[src/rtl/muldiv_pkg.sv]
// Shared types and constants for the muldiv_ex unit.
// Division ops count as supported only when MULDIV_DIV_EN is defined.
package muldiv_pkg;

    localparam logic [6:0] FUNCT7_MULDIV = 7'b0000001;

    localparam logic [2:0] F3_MUL  = 3'b000;
    localparam logic [2:0] F3_DIV  = 3'b100;
    localparam logic [2:0] F3_DIVU = 3'b101;
    localparam logic [2:0] F3_REM  = 3'b110;
    localparam logic [2:0] F3_REMU = 3'b111;

`ifdef MULDIV_DIV_EN
    localparam bit DIV_EN = 1'b1;
`else
    localparam bit DIV_EN = 1'b0;
`endif

    typedef enum logic [1:0] {
        ST_IDLE = 2'd0,
        ST_MUL  = 2'd1,
`ifdef MULDIV_DIV_EN
        ST_DIV  = 2'd2,
`endif
        ST_DONE = 2'd3
    } state_t;

    // Returns 1 when the {funct7, funct3} code selects an op this unit executes
    function automatic logic is_supported(input logic [9:0] funct);
        logic ok;
        ok = 1'b0;
        if (funct[9:3] == FUNCT7_MULDIV) begin
            case (funct[2:0])
                F3_MUL:                           ok = 1'b1;
                F3_DIV, F3_DIVU, F3_REM, F3_REMU: ok = DIV_EN;
                default:                          ok = 1'b0;
            endcase
        end
        return ok;
    endfunction

endpackage

[src/rtl/div_step.sv]
// One combinational restoring-division step; only built when MULDIV_DIV_EN
// is defined, so the default build carries no divider logic.
`ifdef MULDIV_DIV_EN
module div_step #(
    parameter int XLEN = 32
) (
    input  logic [XLEN-1:0] rem_in,
    input  logic            dividend_bit,
    input  logic [XLEN-1:0] divisor,
    output logic [XLEN-1:0] rem_out,
    output logic            q_bit
);
    logic [XLEN:0] shifted;
    logic [XLEN:0] diff;

    // rem_in < divisor keeps the trial difference within XLEN+1 bits
    assign shifted = {rem_in, dividend_bit};
    assign diff    = shifted - {1'b0, divisor};
    assign q_bit   = ~diff[XLEN];
    assign rem_out = q_bit ? diff[XLEN-1:0] : shifted[XLEN-1:0];

endmodule
`endif

[src/rtl/muldiv_ex.sv]
// muldiv_ex: iterative RV32M execute unit, one shift-add / shift-subtract step per cycle.
// DIV/DIVU/REM/REMU and the DIV state exist only when MULDIV_DIV_EN is defined.
import muldiv_pkg::*;

module muldiv_ex #(
    parameter int XLEN = 32
) (
    input  logic            clk_i,
    input  logic            rst_i,
    input  logic            start_i,
    input  logic            valid_i,
    input  logic [9:0]      funct_i,
    input  logic [XLEN-1:0] RS1data_i,
    input  logic [XLEN-1:0] RS2data_i,
    input  logic            mem_stall_i,
    output logic            busy_o,
    output logic            done_o,
    output logic [XLEN-1:0] result_o
);
    localparam logic [4:0] LAST_STEP = 5'd31;

    state_t          state;
    logic [4:0]      count;
    logic [XLEN-1:0] op_a;
    logic [XLEN-1:0] op_b;
    logic [XLEN-1:0] acc;
    logic [XLEN-1:0] result_q;
    logic            skip_idle;
    logic            accept;
    logic [XLEN-1:0] mul_sum;

    // skip_idle blocks re-accepting the instruction still parked in ID_EX after DONE
    assign accept   = rst_i && (state == ST_IDLE) && !skip_idle && valid_i && start_i
                      && is_supported(funct_i);
    assign mul_sum  = acc + (op_b[0] ? op_a : '0);
    assign done_o   = (state == ST_DONE);
    assign result_o = result_q;

`ifdef MULDIV_DIV_EN
    logic            signed_op;
    logic            a_neg;
    logic            b_neg;
    logic            neg_q;
    logic            neg_r;
    logic            sel_rem;
    logic [XLEN-1:0] abs_a;
    logic [XLEN-1:0] abs_b;
    logic [XLEN-1:0] step_rem;
    logic [XLEN-1:0] step_quo;
    logic [XLEN-1:0] fix_quo;
    logic [XLEN-1:0] fix_rem;
    logic            step_q;

    assign signed_op = ~funct_i[0];
    assign a_neg     = signed_op & RS1data_i[XLEN-1];
    assign b_neg     = signed_op & RS2data_i[XLEN-1];
    assign abs_a     = a_neg ? -RS1data_i : RS1data_i;
    assign abs_b     = b_neg ? -RS2data_i : RS2data_i;

    div_step #(.XLEN(XLEN)) u_div_step (
        .rem_in       (acc),
        .dividend_bit (op_a[XLEN-1]),
        .divisor      (op_b),
        .rem_out      (step_rem),
        .q_bit        (step_q)
    );

    assign step_quo = {op_a[XLEN-2:0], step_q};
    assign fix_quo  = neg_q ? -step_quo : step_quo;
    assign fix_rem  = neg_r ? -step_rem : step_rem;
    assign busy_o   = accept || (state == ST_MUL) || (state == ST_DIV);
`else
    assign busy_o   = accept || (state == ST_MUL);
`endif

    // Sequencer and datapath: op_a/op_b/acc are multiplicand/multiplier/product
    // for MUL and dividend-quotient/divisor/remainder for division.
    always_ff @(posedge clk_i or negedge rst_i) begin
        if (!rst_i) begin
            state     <= ST_IDLE;
            count     <= '0;
            op_a      <= '0;
            op_b      <= '0;
            acc       <= '0;
            result_q  <= '0;
            skip_idle <= 1'b0;
`ifdef MULDIV_DIV_EN
            neg_q     <= 1'b0;
            neg_r     <= 1'b0;
            sel_rem   <= 1'b0;
`endif
        end else begin
            case (state)
                ST_IDLE: begin
                    skip_idle <= 1'b0;
                    if (accept) begin
                        count <= '0;
                        acc   <= '0;
`ifdef MULDIV_DIV_EN
                        if (funct_i[2]) begin
                            op_a    <= abs_a;
                            op_b    <= abs_b;
                            // a zero divisor must leave the all-ones quotient intact
                            neg_q   <= (a_neg ^ b_neg) && (RS2data_i != '0);
                            neg_r   <= a_neg;
                            sel_rem <= funct_i[1];
                            state   <= ST_DIV;
                        end else
`endif
                        begin
                            op_a  <= RS1data_i;
                            op_b  <= RS2data_i;
                            state <= ST_MUL;
                        end
                    end
                end
                ST_MUL: begin
                    acc   <= mul_sum;
                    op_a  <= op_a << 1;
                    op_b  <= op_b >> 1;
                    count <= count + 5'd1;
                    if (count == LAST_STEP) begin
                        result_q <= mul_sum;
                        state    <= ST_DONE;
                    end
                end
`ifdef MULDIV_DIV_EN
                ST_DIV: begin
                    acc   <= step_rem;
                    op_a  <= step_quo;
                    count <= count + 5'd1;
                    if (count == LAST_STEP) begin
                        result_q <= sel_rem ? fix_rem : fix_quo;
                        state    <= ST_DONE;
                    end
                end
`endif
                ST_DONE: begin
                    if (!mem_stall_i) begin
                        state     <= ST_IDLE;
                        skip_idle <= 1'b1;
                    end
                end
                default: state <= ST_IDLE;
            endcase
        end
    end

endmodule

[config.mk]
export PLATFORM = asap7
export DESIGN_NAME = muldiv_ex
export DESIGN_NICKNAME = d
export VERILOG_FILES = /design/src/rtl/muldiv_pkg.sv /design/src/rtl/div_step.sv /design/src/rtl/muldiv_ex.sv
export SDC_FILE = /design/constraint.sdc
export NUM_CORES = 1
export LEC_CHECK = 0
export BUFFER_PORTS_ARGS = -buffer_cell BUFx3_ASAP7_75t_R
export CAP_MARGIN = 20
export CORE_ASPECT_RATIO = 1.25
export CORE_MARGIN = 1
export CORE_UTILIZATION = 66
export CORNER = BC
export CTS_CLUSTER_SIZE = 16
export DETAILED_ROUTE_END_ITERATION = 12
export PLACE_DENSITY = 0.9
export SYNTH_ARGS = -nofsm -noshare
export SYNTH_HDL_FRONTEND = slang
export SYNTH_SLANG_ARGS = --single-unit
[constraint.sdc]
# times in ps, capacitances in fF
create_clock -name clk_i -period 734 [get_ports clk_i]
set_input_delay 146.8 -clock clk_i [delete_from_list [all_inputs] [get_ports clk_i]]
set_output_delay 146.8 -clock clk_i [all_outputs]
set_load 0.5 [all_outputs]
==> summary.txt, run 1 <==
Detailed routing
  – M3 WL: just over 2000 um
  – M4 wire len: approximately 390 um
  – Vias per cell: between 8 and 9
  – Wire length per cell: between 2 and 2.5 um
  – Initial DRC Count: around 430
  – DR DRC count: 0
  – Pre-Repair DR Iteration Count: 4
  – Final ANT Viol Nets: 0
  – Routed M2 length: 1160 um
  – Total routed wirelength: about 3700 um
  – Total number of vias: 13101

Floorplan
  – Die width: 16.5 um
  – Starting density of the core: 0.672
  – Die Ht: around 20 um
  – Die ar.: approximately 330 sq um
  – Row count: 66
  – Ports: 113
  – Area of the core: around 260 sq um

Placement
  – Gpl congestion: approximately 0.62
  – I/O Buffers: 112
  – Dpl hpwl: 2700 um
  – Worst slack, placed: 167 ps

Setup path
  – Maximum fanout along the worst path: 53
  – CP Class: input port to output port
  – Worst Setup Start Kind: input port
  – Reg-to-Reg Start: op_b[0]$_DFFE_PN0P_
  – Worst Reg2Reg Path Length in Cells: 9
  – Reg-to-reg critical path endpoint: acc[28]$_DFFE_PN0P_
  – Crit. End Element: output port
  – CP required: 587 ps
  – Crit path DAT: around 420 ps
  – R2r setup slk: 302 ps

Global route
  – Grt ovf: 0
  – Vias in the first global route: between 10000 and 15000
  – First-pass GRT wire length: ~5900 um
  – Total GRT Usage: 0.136
  – Largest net degree at the start of global routing: 105

Synthesis
  – Mapped Avg Cell Area: 0.133 sq um
  – Ys Warns: 1
  – Top cells by count, synth: DFFASRHQNx1, NAND2x1, BUFx2
  – Seq/Total Area, Yosys: 0.297
  – Mapped Cells: between 1000 and 1500
  – Synthesis-stage register bit count: between 100 and 150
  – Area leader, netlist: DFFASRHQNx1
  – Ranking of synthesized cells by area: DFFASRHQNx1, NAND2x1, OA211x2, AOI21x1, BUFx2
  – Post-synth cell types: between 40 and 50
  – Syn Std Cell Area: 173 sq um
  – Yosys top cell area share: 0.297
  – Asr flop ratio synth: 1.00
  – Most common cell in the netlist: DFFASRHQNx1
  – Ys flop type: DFFASRHQNx1

STA
  – Setup_tns: 0 ps
  – Final period utilization: 0.767
  – Final worst slack: about 170 ps
  – Max-slew headroom: 0.0644
  – Max-slew violation count: 0
  – Setup violations, final: 0
  – Worst hold slack: between 30 and 40 ps
  – Tmin final: approximately 560 ps
  – Actual slew at the worst max-slew pin: between 200 and 300 ps
  – Final hold vios: 0
  – Clock skew: about 6.1 ps
  – RSZ-0062 raised after global routing: no
  – Fmax: between 1.5 and 2 GHz

Layout
  – Area grow syn2layout: 9.75%
  – Final nets: 1539
  – Antenna Diode Count: 0
  – Share of layout cells above drive strength 1: 0.347

Hold path
  – Worst Hold End: op_b[25]$_DFFE_PN0P_
  – Hold path depth: 1
  – Min-delay src: op_b[26]$_DFFE_PN0P_
  – Hold Path Class: flip-flop to flip-flop

Pwr
  – Cell internal pwr: about 1.7 mW
  – Seq pwr share: 0.238
  – Total Power: about 3.1 mW
  – P_leak: about 110 nW
  – Power per standard cell area: 16100 nW/um^2
  – P_sw: 1.37 mW
  – Logic pwr share: 0.661
  – Switch share: 0.447
  – Clock Power Share: 0.101
  – VDD IR max: 4.76 mV

Clock tree
  – CTS root buf: BUFx4
  – Post-CTS setup buffer count: 0
  – Htree depth: 4
  – Hold_buf cts: 0
  – Post-CTS sizing: 0
  – Worst-path clk slew: ~13 ps
  – Clk buf depth: 2
  – CTS tree: done
  – Clk Latency, worst-skew pair: between 60 and 70 ps
  – CTS buffer count: 17
  – Clock tree sinks: 136

Run
  – Max cap viols: 0

Status
  – Outcome: completed
-- worst max-delay path, stage by stage --
cell and delay [ps]:
BUFx3 10, OR4x1 25, OR4x1 26, INVx1 8
AND3x4 42, NOR2x1 54, INVx1 66, BUFx3 25
-- area by class of cell --
| cell class | instances | area (sq um) |
|---|---|---|
| multi-input combinational | 952 | 109 |
| fill | 1294 | 67.5 |
| sequential | 136 | 51.6 |
| timing repair buffer | 122 | 10.8 |
| tie | 136 | 5.95 |
| clock buffer | 25 | 4.84 |
| inverter | 94 | 4.11 |
| tap | 132 | 3.85 |
| clock inverter | 7 | 0.642 |
-- routing by layer --
metal  share of wire  track usage  up-vias
M4              0.10       0.0285      126
M5             0.037       0.0396        0
M3              0.55        0.297      938
M1                 -            -     4755
M6                 0            0        0
M2              0.31        0.296     7282
M7                 0            0        -
-- how the worst max path moves through the flow --
stage	startpoint	endpoint	slack [ps]	cells after the start
after global placement	funct_i[1]	busy_o	169	8
after CTS	funct_i[1]	busy_o	169	8
after global routing	funct_i[1]	busy_o	161	8
after floorplan	funct_i[1]	busy_o	310	7
final	funct_i[1]	busy_o	171	8
after detailed placement	funct_i[1]	busy_o	167	8
-- sequential cells by signal, indices dropped and copies added, names as in the netlist --
| signal | cells |
|---|---|
| op_b | 32 |
| count | 5 |
| result_o | 32 |
| op_a | 32 |
| skip_idle | 1 |
| acc | 32 |
| state | 2 |
-- power by group through the flow --
stage	sequential, mW	combinational [mW]	clock (mW)
after CTS	0.723	2.00	0.312
after floorplan	0.541	1.98	0
final	0.728	2.02	0.311
after detailed placement	0.727	1.99	0
after global placement	0.724	1.96	0
after global routing	0.739	2.08	0.320
-- placed cells by master (no fill, tap or decap), types with 32 or more instances in the layout --
cell,synthesis,layout
DFFASRHQNx1,136,136
AO32x1,33,33
NAND2x1,122,121
BUFx3,6,120
AO21x1,76,76
XNOR2x2,47,47
AOI21x1,89,89
INVx1,94,94
TIEHIx1,1,136
AND2x2,66,66
OR2x2,33,33
OA211x2,90,90
NOR2x1,57,57
AND3x1,33,32
OR3x1,53,53
-- metrics by stage --
step / cell area, sq um / util / cells
5_1_grt: 190 / 0.738 / 1604
4_1_cts: 190 / 0.738 / 1604
3_5_place_dp: 185 / 0.717 / 1572
6_report: 190 / 0.738 / 1604
3_3_place_gp: 185 / 0.717 / 1572
2_1_floorplan: 179 / - / 1435
-- cells by family (layout without fill, tap and decap cells) --
logic type | Yosys count | after routing | share of synthesized area
xor+xnor | 79 | 79 | 0.0733
other cells | 1 | 136 | 0.000252
buf+inv | 211 | 248 | 0.0773
compound gates | 438 | 438 | 0.314
fa+ha+maj | 13 | 13 | 0.0103
simple gates | 422 | 422 | 0.227
flops | 136 | 136 | 0.297
Power figures use the tool's default switching activity.
==> inputs of run 2 (changes only) <==
- ABC_AREA: unset -> 1
- CORE_UTILIZATION: 66 -> 60
- PLACE_DENSITY: 0.9 -> 0.84
- clock period: 734 -> 590 ps (I/O delays scaled with it)
==> run 2 against run 1 <==
Compared with the run above:
- critical endpoint unchanged
- critical path type is now flip-flop to output port
- non-clock buffer count is 1 lower
- flip-flop and latch count stayed put
- total power is 69% lower
==> summary.txt, run 2 <==
Synthesis
  – Mapped Avg Cell Area: 0.132 sq um (-1.3%)
  – Synthesis-stage register bit count: 136 (unchanged)
  – Area leader, netlist: DFFASRHQNx1
  – Syn Std Cell Area: 143 sq um (-18%)
  – Asr flop ratio synth: 1.00 (unchanged)
  – Ys Warns: 1 (unchanged)
  – Mapped Cells: 1086 (-16%)
  – Post-synth cell types: 33 (-28%)
  – Seq/Total Area, Yosys: 0.361 (+0.0634)
  – Ys flop type: DFFASRHQNx1
  – Top cells by count, synth: INVx1, DFFASRHQNx1, NOR2x1
  – Ranking of synthesized cells by area: DFFASRHQNx1, AOI21x1, NOR2x1, NAND2x1, XOR2x2
  – Yosys top cell area share: 0.361 (+0.0634)
  – Most common cell in the netlist: INVx1

Setup path
  – Reg-to-reg critical path endpoint: acc[23]$_DFFE_PN0P_
  – Maximum fanout along the worst path: 13 (-75%)
  – Worst path max stage delay: 74 ps (+9 ps)
  – CP max stage cell: DFFASRHQNx1
  – CP required: 472 ps (-115 ps)
  – CP Class: flip-flop to output port
  – Crit path DAT: 300 ps (-116 ps)
  – Reg-to-Reg Start: op_b[0]$_DFFE_PN0P_
  – Critical-path cell list: AND2x2 > AND3x1 > AND4x2 > NOR2x2 > INVx1 > BUFx3
  – Crit. End Element: output port
  – Worst Setup Start Kind: flip-flop
  – WP buf/inv: 2 (-2)
  – R2r setup slk: 247 ps (-55 ps)
  – Worst Reg2Reg Path Length in Cells: 11 (+2)
  – CP delay by family, top: simple AND/OR/NAND/NOR gates

Global route
  – M3 Use GR: 0.249 (-0.0484)
  – First-pass GRT wire length: 4530 um (-23%)
  – Vias in the first global route: 9463 (-20%)
  – GR M4 Demand/Resource: 0.0411 (+0.0126)
  – Most used routing layer in global routing: M2
  – Grt M2 use: 0.252 (-0.0449)
  – Grt ovf: 0 (unchanged)
  – Total GRT Usage: 0.116 (-0.0205)
  – Largest net degree at the start of global routing: 130 (+24%)

Clock tree
  – Clk buf depth: 2 (unchanged)
  – CTS root buf: BUFx4
  – CTS buffer count: 17 (unchanged)
  – Hold_buf cts: 0 (unchanged)
  – Htree depth: 4 (unchanged)
  – CTS tree: done
  – Worst-path clk slew: 12 ps (about the same)
  – Clk Latency, worst-skew pair: 65 ps (about the same)
  – Post-CTS sizing: 0 (unchanged)
  – Clock tree sinks: 136 (unchanged)
  – Post-CTS setup buffer count: 0 (unchanged)

Detailed routing
  – Final ANT Viol Nets: 0 (unchanged)
  – Total number of vias: 10040 (-23%)
  – Pre-Repair DR Iteration Count: 4 (unchanged)
  – Initial DRC Count: 212 (-51%)
  – Wire length per cell: 1.92 um (-17%)
  – Total routed wirelength: 2800 um (-25%)
  – DR DRC count: 0 (unchanged)
  – Vias per cell: 6.91 (-15%)

STA
  – Final period utilization: 0.709
  – Final worst slack: 172 ps (+0.808 ps)
  – Tmin final: about 420 ps
  – Fmax: 2.39 GHz
  – RSZ-0062 raised after global routing: no
  – Max-slew headroom: 0.404 (+0.339)
  – Setup violations, final: 0 (unchanged)
  – Final hold vios: 0 (unchanged)
  – Setup_tns: 0 ps (unchanged)
  – Actual slew at the worst max-slew pin: 191 ps (-109 ps)
  – Clock skew: 5.41 ps (-0.721 ps)
  – Max-slew violation count: 0 (unchanged)

Placement
  – I/O Buffers: 112 (unchanged)
  – Gpl congestion: 0.562 (-9.3%)
  – Worst slack, placed: 190 ps (+23.4 ps)
  – Dpl hpwl: 2130 um (-21%)

Hold path
  – Worst Hold End: op_b[3]$_DFFE_PN0P_
  – Min-delay src: op_b[4]$_DFFE_PN0P_
  – Hold Path Class: flip-flop to flip-flop
  – Hold path depth: 1 (unchanged)

Pwr
  – Power per standard cell area: 5770 nW/um^2 (-64%)
  – P_leak: 97.3 nW (-11%)
  – VDD IR max: 2.83 mV (-41%)
  – Total Power: 0.954 mW (-69%)

Status
  – Outcome: completed

Layout
  – Commonest non-fill, non-tap cell in the layout: INVx1
  – Antenna Diode Count: 0 (unchanged)
  – Core Util, Final: 0.706 (-0.0323)
  – Final nets: 1395 (-9.4%)
  – Leading cell types in the layout, fill and taps excluded: INVx1, DFFASRHQNx1, TIEHIx1
  – Area grow syn2layout: 15.6%
  – Share of layout cells above drive strength 1: 0.210 (-0.137)

Floorplan
  – Die Ht: 19.3 um (-4.3%)
  – Ports: 113 (unchanged)
  – Die ar.: 304 sq um (-8.3%)
  – Starting density of the core: 0.610 (-0.0622)
  – Die width: 15.8 um (-4.2%)
  – Area of the core: 234 sq um (-9.2%)
  – Row count: 63 (-4.5%)

Run
  – Max cap viols: 0 (unchanged)
-- run 2: cell count changes in the layout (fill, tap and decap cells not counted), sizes merged, moves of 46 or more --
cell	before	now
INV	101	199
OA211	90	17
XNOR2	50	4
AND2	66	9
NOR2	61	151
OR3	54	0
AO21	76	30
-- run 2: worst max-delay path by stage --
stage / start / endpoint / slack [ps] / cells after the start
floorplan: funct_i[4] / busy_o / 230 / 6
global placement: rst_i / busy_o / 192 / 6
detailed placement: rst_i / busy_o / 190 / 6
CTS: state[1]$_DFFE_PN0P_ / busy_o / 173 / 6
global route: state[1]$_DFFE_PN0P_ / busy_o / 163 / 6
finish: state[1]$_DFFE_PN0P_ / busy_o / 172 / 6
-- run 2: worst register-to-register path: stages, from the launching register on --
cell and delay (ps):
DFFASRHQNx1 89, BUFx3 50, NOR2x1 31, NAND2x1 23, AOI21x1 15, INVx1 15
OAI21x1 15, AOI21x1 19, OAI21x1 19, AOI21x1 14, XNOR2x2 29, OAI21x1 10
-- run 2: area by class of cell --
type / count / area (sq um)
repair buffers: 121 / 10.8
well taps: 126 / 3.67
clock inverters: 10 / 1.39
multi-input cells: 712 / 79.2
flip-flops and latches: 136 / 51.6
fillers: 1251 / 68.9
tie cells: 136 / 5.95
inverters: 191 / 8.40
clock buffers: 22 / 4.36
-- run 2: per-stage QoR --
step | hold slack [ps] | std cells | cell area (sq um)
3_5_place_dp | 38.3 | 1421 | 159
5_1_grt | 38.3 | 1454 | 165
6_report | 37.8 | 1454 | 165
4_1_cts | 37.3 | 1453 | 165
2_1_floorplan | 37.2 | 1221 | 149
3_3_place_gp | 37.6 | 1421 | 159
-- run 2: cells by family after synthesis --
kind of cell,share of synthesized area
AOI/OAI and AO/OA,0.245
other,0.000306
DFF,0.361
and+or+nand+nor,0.232
buffers and inverters,0.0861
xor gates and xnor gates,0.0749
adders and majority gates,0.00143
-- run 2: power breakdown --
group,switching (mW),internal [mW]
Sequential,0.0170,0.252
Clock,0.157,0.218
Combinational,0.199,0.111
-- run 2: routing by layer --
layer  wire length [um]  up-vias
M6                    0        0
M2                  944     5527
M4                  320       71
M7                    0        -
M5                   54        0
M1                    -     3833
M3                 1480      609
==> inputs of run 3 (changes only) <==
- CORE_UTILIZATION: 60 -> 55
- PLACE_DENSITY: 0.84 -> 0.81
- clock period: 590 -> 350 ps (I/O delays scaled with it)
==> run 3 against run 2 <==
Compared with the run above:
- routed wire length increased by 0.64%
- clock power rose by 66%
- combinational power is 69% higher
- final cell count increased by 0.55%
- setup slack got worse by 150 ps
- count of clock-buffer cells in the layout fell by 1
- sequential share of layout area fell by 0.058 points
- flip-flop and latch count stayed put
- global-route usage decreased by 0.85 points
- total power is 67% higher
- clock skew decreased by 1.4 ps
- register-to-register slack worse by 210 ps
- largest power group unchanged
- highest routed layer unchanged
==> summary.txt, run 3 (synthesized netlist as in run 2, its figures left out) <==
Status
  – Outcome: completed

Setup path
  – Worst path max stage delay: 72 ps (-2 ps)
  – Worst Setup Start Kind: flip-flop
  – Crit path DAT: 255 ps (-45 ps)
  – Critical-path cell list: INVx1 > NOR2x2 > NOR2x2 > INVx1 > BUFx3
  – Crit. End Element: output port
  – CP Class: flip-flop to output port
  – Reg-to-Reg Start: state[1]$_DFFE_PN0P_
  – CP required: 280 ps (-192 ps)
  – CP max stage cell: DFFASRHQNx1
  – R2r setup slk: 38 ps (-209 ps)
  – Reg-to-reg critical path endpoint: op_b[9]$_DFFE_PN0P_
  – Maximum fanout along the worst path: 34 (+21)
  – Worst Reg2Reg Path Length in Cells: 6 (-5)

Global route
  – Grt ovf: 0 (unchanged)
  – Total GRT Usage: 0.107 (-0.00853)
  – First-pass GRT wire length: 4550 um (+0.60%)
  – Vias in the first global route: 9311 (-1.6%)
  – Largest net degree at the start of global routing: 130 (unchanged)

Floorplan
  – Row count: 66 (+4.8%)
  – Die width: 16.4 um (+3.9%)
  – Die ar.: 329 sq um (+8.0%)
  – Ports: 113 (unchanged)
  – Die Ht: 20.0 um (+4.0%)
  – Area of the core: 256 sq um (+9.3%)
  – Starting density of the core: 0.558 (-0.0518)

Detailed routing
  – Total routed wirelength: 2810 um (+0.64%)
  – DR DRC count: 0 (unchanged)
  – Initial DRC Count: 205 (-3.3%)
  – Vias per cell: 6.85 (-0.76%)
  – Pre-Repair DR Iteration Count: 4 (unchanged)
  – Wire length per cell: 1.92 um (about the same)
  – Total number of vias: 10019 (-0.21%)
  – Final ANT Viol Nets: 0 (unchanged)

Placement
  – I/O Buffers: 112 (unchanged)
  – Dpl hpwl: 2190 um (+3.2%)
  – Gpl congestion: 0.579 (+3.2%)
  – Worst slack, placed: 62.7 ps (-127 ps)

STA
  – Clock skew: 4.04 ps (-1.37 ps)
  – Final worst slack: 24.6 ps (-147 ps)
  – Final period utilization: 0.930
  – RSZ-0062 raised after global routing: no
  – Setup_tns: 0 ps (unchanged)
  – Final hold vios: 0 (unchanged)
  – Setup violations, final: 0 (unchanged)
  – Max-slew violation count: 0 (unchanged)
  – Fmax: between 3 and 4 GHz
  – Tmin final: approximately 330 ps
  – Max-slew headroom: 0.272 (-0.132)
  – Actual slew at the worst max-slew pin: 233 ps (+42.3 ps)

Pwr
  – VDD IR max: 4.72 mV (+67%)
  – Power per standard cell area: 9640 nW/um^2 (+67%)
  – P_leak: 97.5 nW (+0.23%)

Clock tree
  – CTS root buf: BUFx4
  – Htree depth: 4 (unchanged)
  – Worst-path clk slew: 13 ps (about the same)
  – Post-CTS setup buffer count: 0 (unchanged)
  – Hold_buf cts: 1 (+1)
  – CTS buffer count: 17 (unchanged)
  – CTS tree: done
  – Clk buf depth: 2 (unchanged)
  – Clock tree sinks: 136 (unchanged)
  – Post-CTS sizing: 0 (unchanged)
  – Clk Latency, worst-skew pair: 63 ps (-2 ps)

Hold path
  – Hold Path Class: input port to asynchronous set/reset pin

Layout
  – Area grow syn2layout: 15.9%
  – Commonest non-fill, non-tap cell in the layout: INVx1
  – Final nets: 1397 (+0.14%)
  – Antenna Diode Count: 0 (unchanged)
  – Leading cell types in the layout, fill and taps excluded: INVx1, DFFASRHQNx1, TIEHIx1
  – Share of layout cells above drive strength 1: 0.211 (+0.00119)

Run
  – Max cap viols: 0 (unchanged)
==> run 3: changes by cell type in the layout (fill, tap and decap cells not counted), sizes merged <==
cell  before  now
BUF      143  144
INV      199  200
==> run 3: cell type report <==
class | instances | area [sq um]
Clock buffer | 21 | 4.24
Inverter | 191 | 8.40
Fill cell | 1366 | 90.4
Timing Repair Buffer | 123 | 11.0
Clock inverter | 11 | 1.41
Tie cell | 136 | 5.95
Sequential cell | 136 | 51.6
Multi-Input combinational cell | 712 | 79.2
Tap cell | 132 | 3.85
==> run 3: routing by layer <==
metal	wire length, um	vias to the layer above	track usage
M7	0	-	0
M6	0	0	0
M5	62	0	0.0238
M4	298	72	0.0345
M3	1520	615	0.230
M2	936	5493	0.234
M1	-	3839	-
==> run 3: worst max-delay path by stage <==
stage / start / to / slack [ps]
2_1_floorplan: op_b[0]$_DFFE_PN0P_ / result_o[14]$_DFFE_PN0P_ / 78
3_3_place_gp: op_b[0]$_DFFE_PN0P_ / acc[23]$_DFFE_PN0P_ / 67
3_5_place_dp: op_b[0]$_DFFE_PN0P_ / acc[23]$_DFFE_PN0P_ / 63
4_1_cts: state[1]$_DFFE_PN0P_ / busy_o / 24
5_1_grt: state[1]$_DFFE_PN0P_ / busy_o / 11
6_report: state[1]$_DFFE_PN0P_ / busy_o / 25
==> run 3: worst max-delay path, delay by kind of cell (launching register included) <==
kind	cells	cell delay, ps
buffers and inverters	3	52
and+or+nand+nor	2	65
DFF	1	72
==> run 3: through the flow <==
stage	hold WS (ps)	utilization	instances	power [mW]	cell area, sq um
3_5_place_dp	38.3	0.625	1429	0.978	160
5_1_grt	9.15	0.647	1462	1.64	166
3_3_place_gp	37.7	0.625	1429	0.975	160
2_1_floorplan	37.2	-	1221	0.912	149
6_report	11.5	0.647	1462	1.60	166
4_1_cts	7.68	0.647	1462	1.60	166
==> run 3: where the power goes <==
| group | switching [mW] | leakage, nW | total, mW | internal [mW] |
|---|---|---|---|---|
| clock | 0.263 | 4.80 | 0.623 | 0.360 |
| sequential | 0.0248 | 14.8 | 0.450 | 0.425 |
| combinational | 0.339 | 77.9 | 0.524 | 0.185 |
| total | 0.626 | 97.5 | 1.60 | 0.970 |
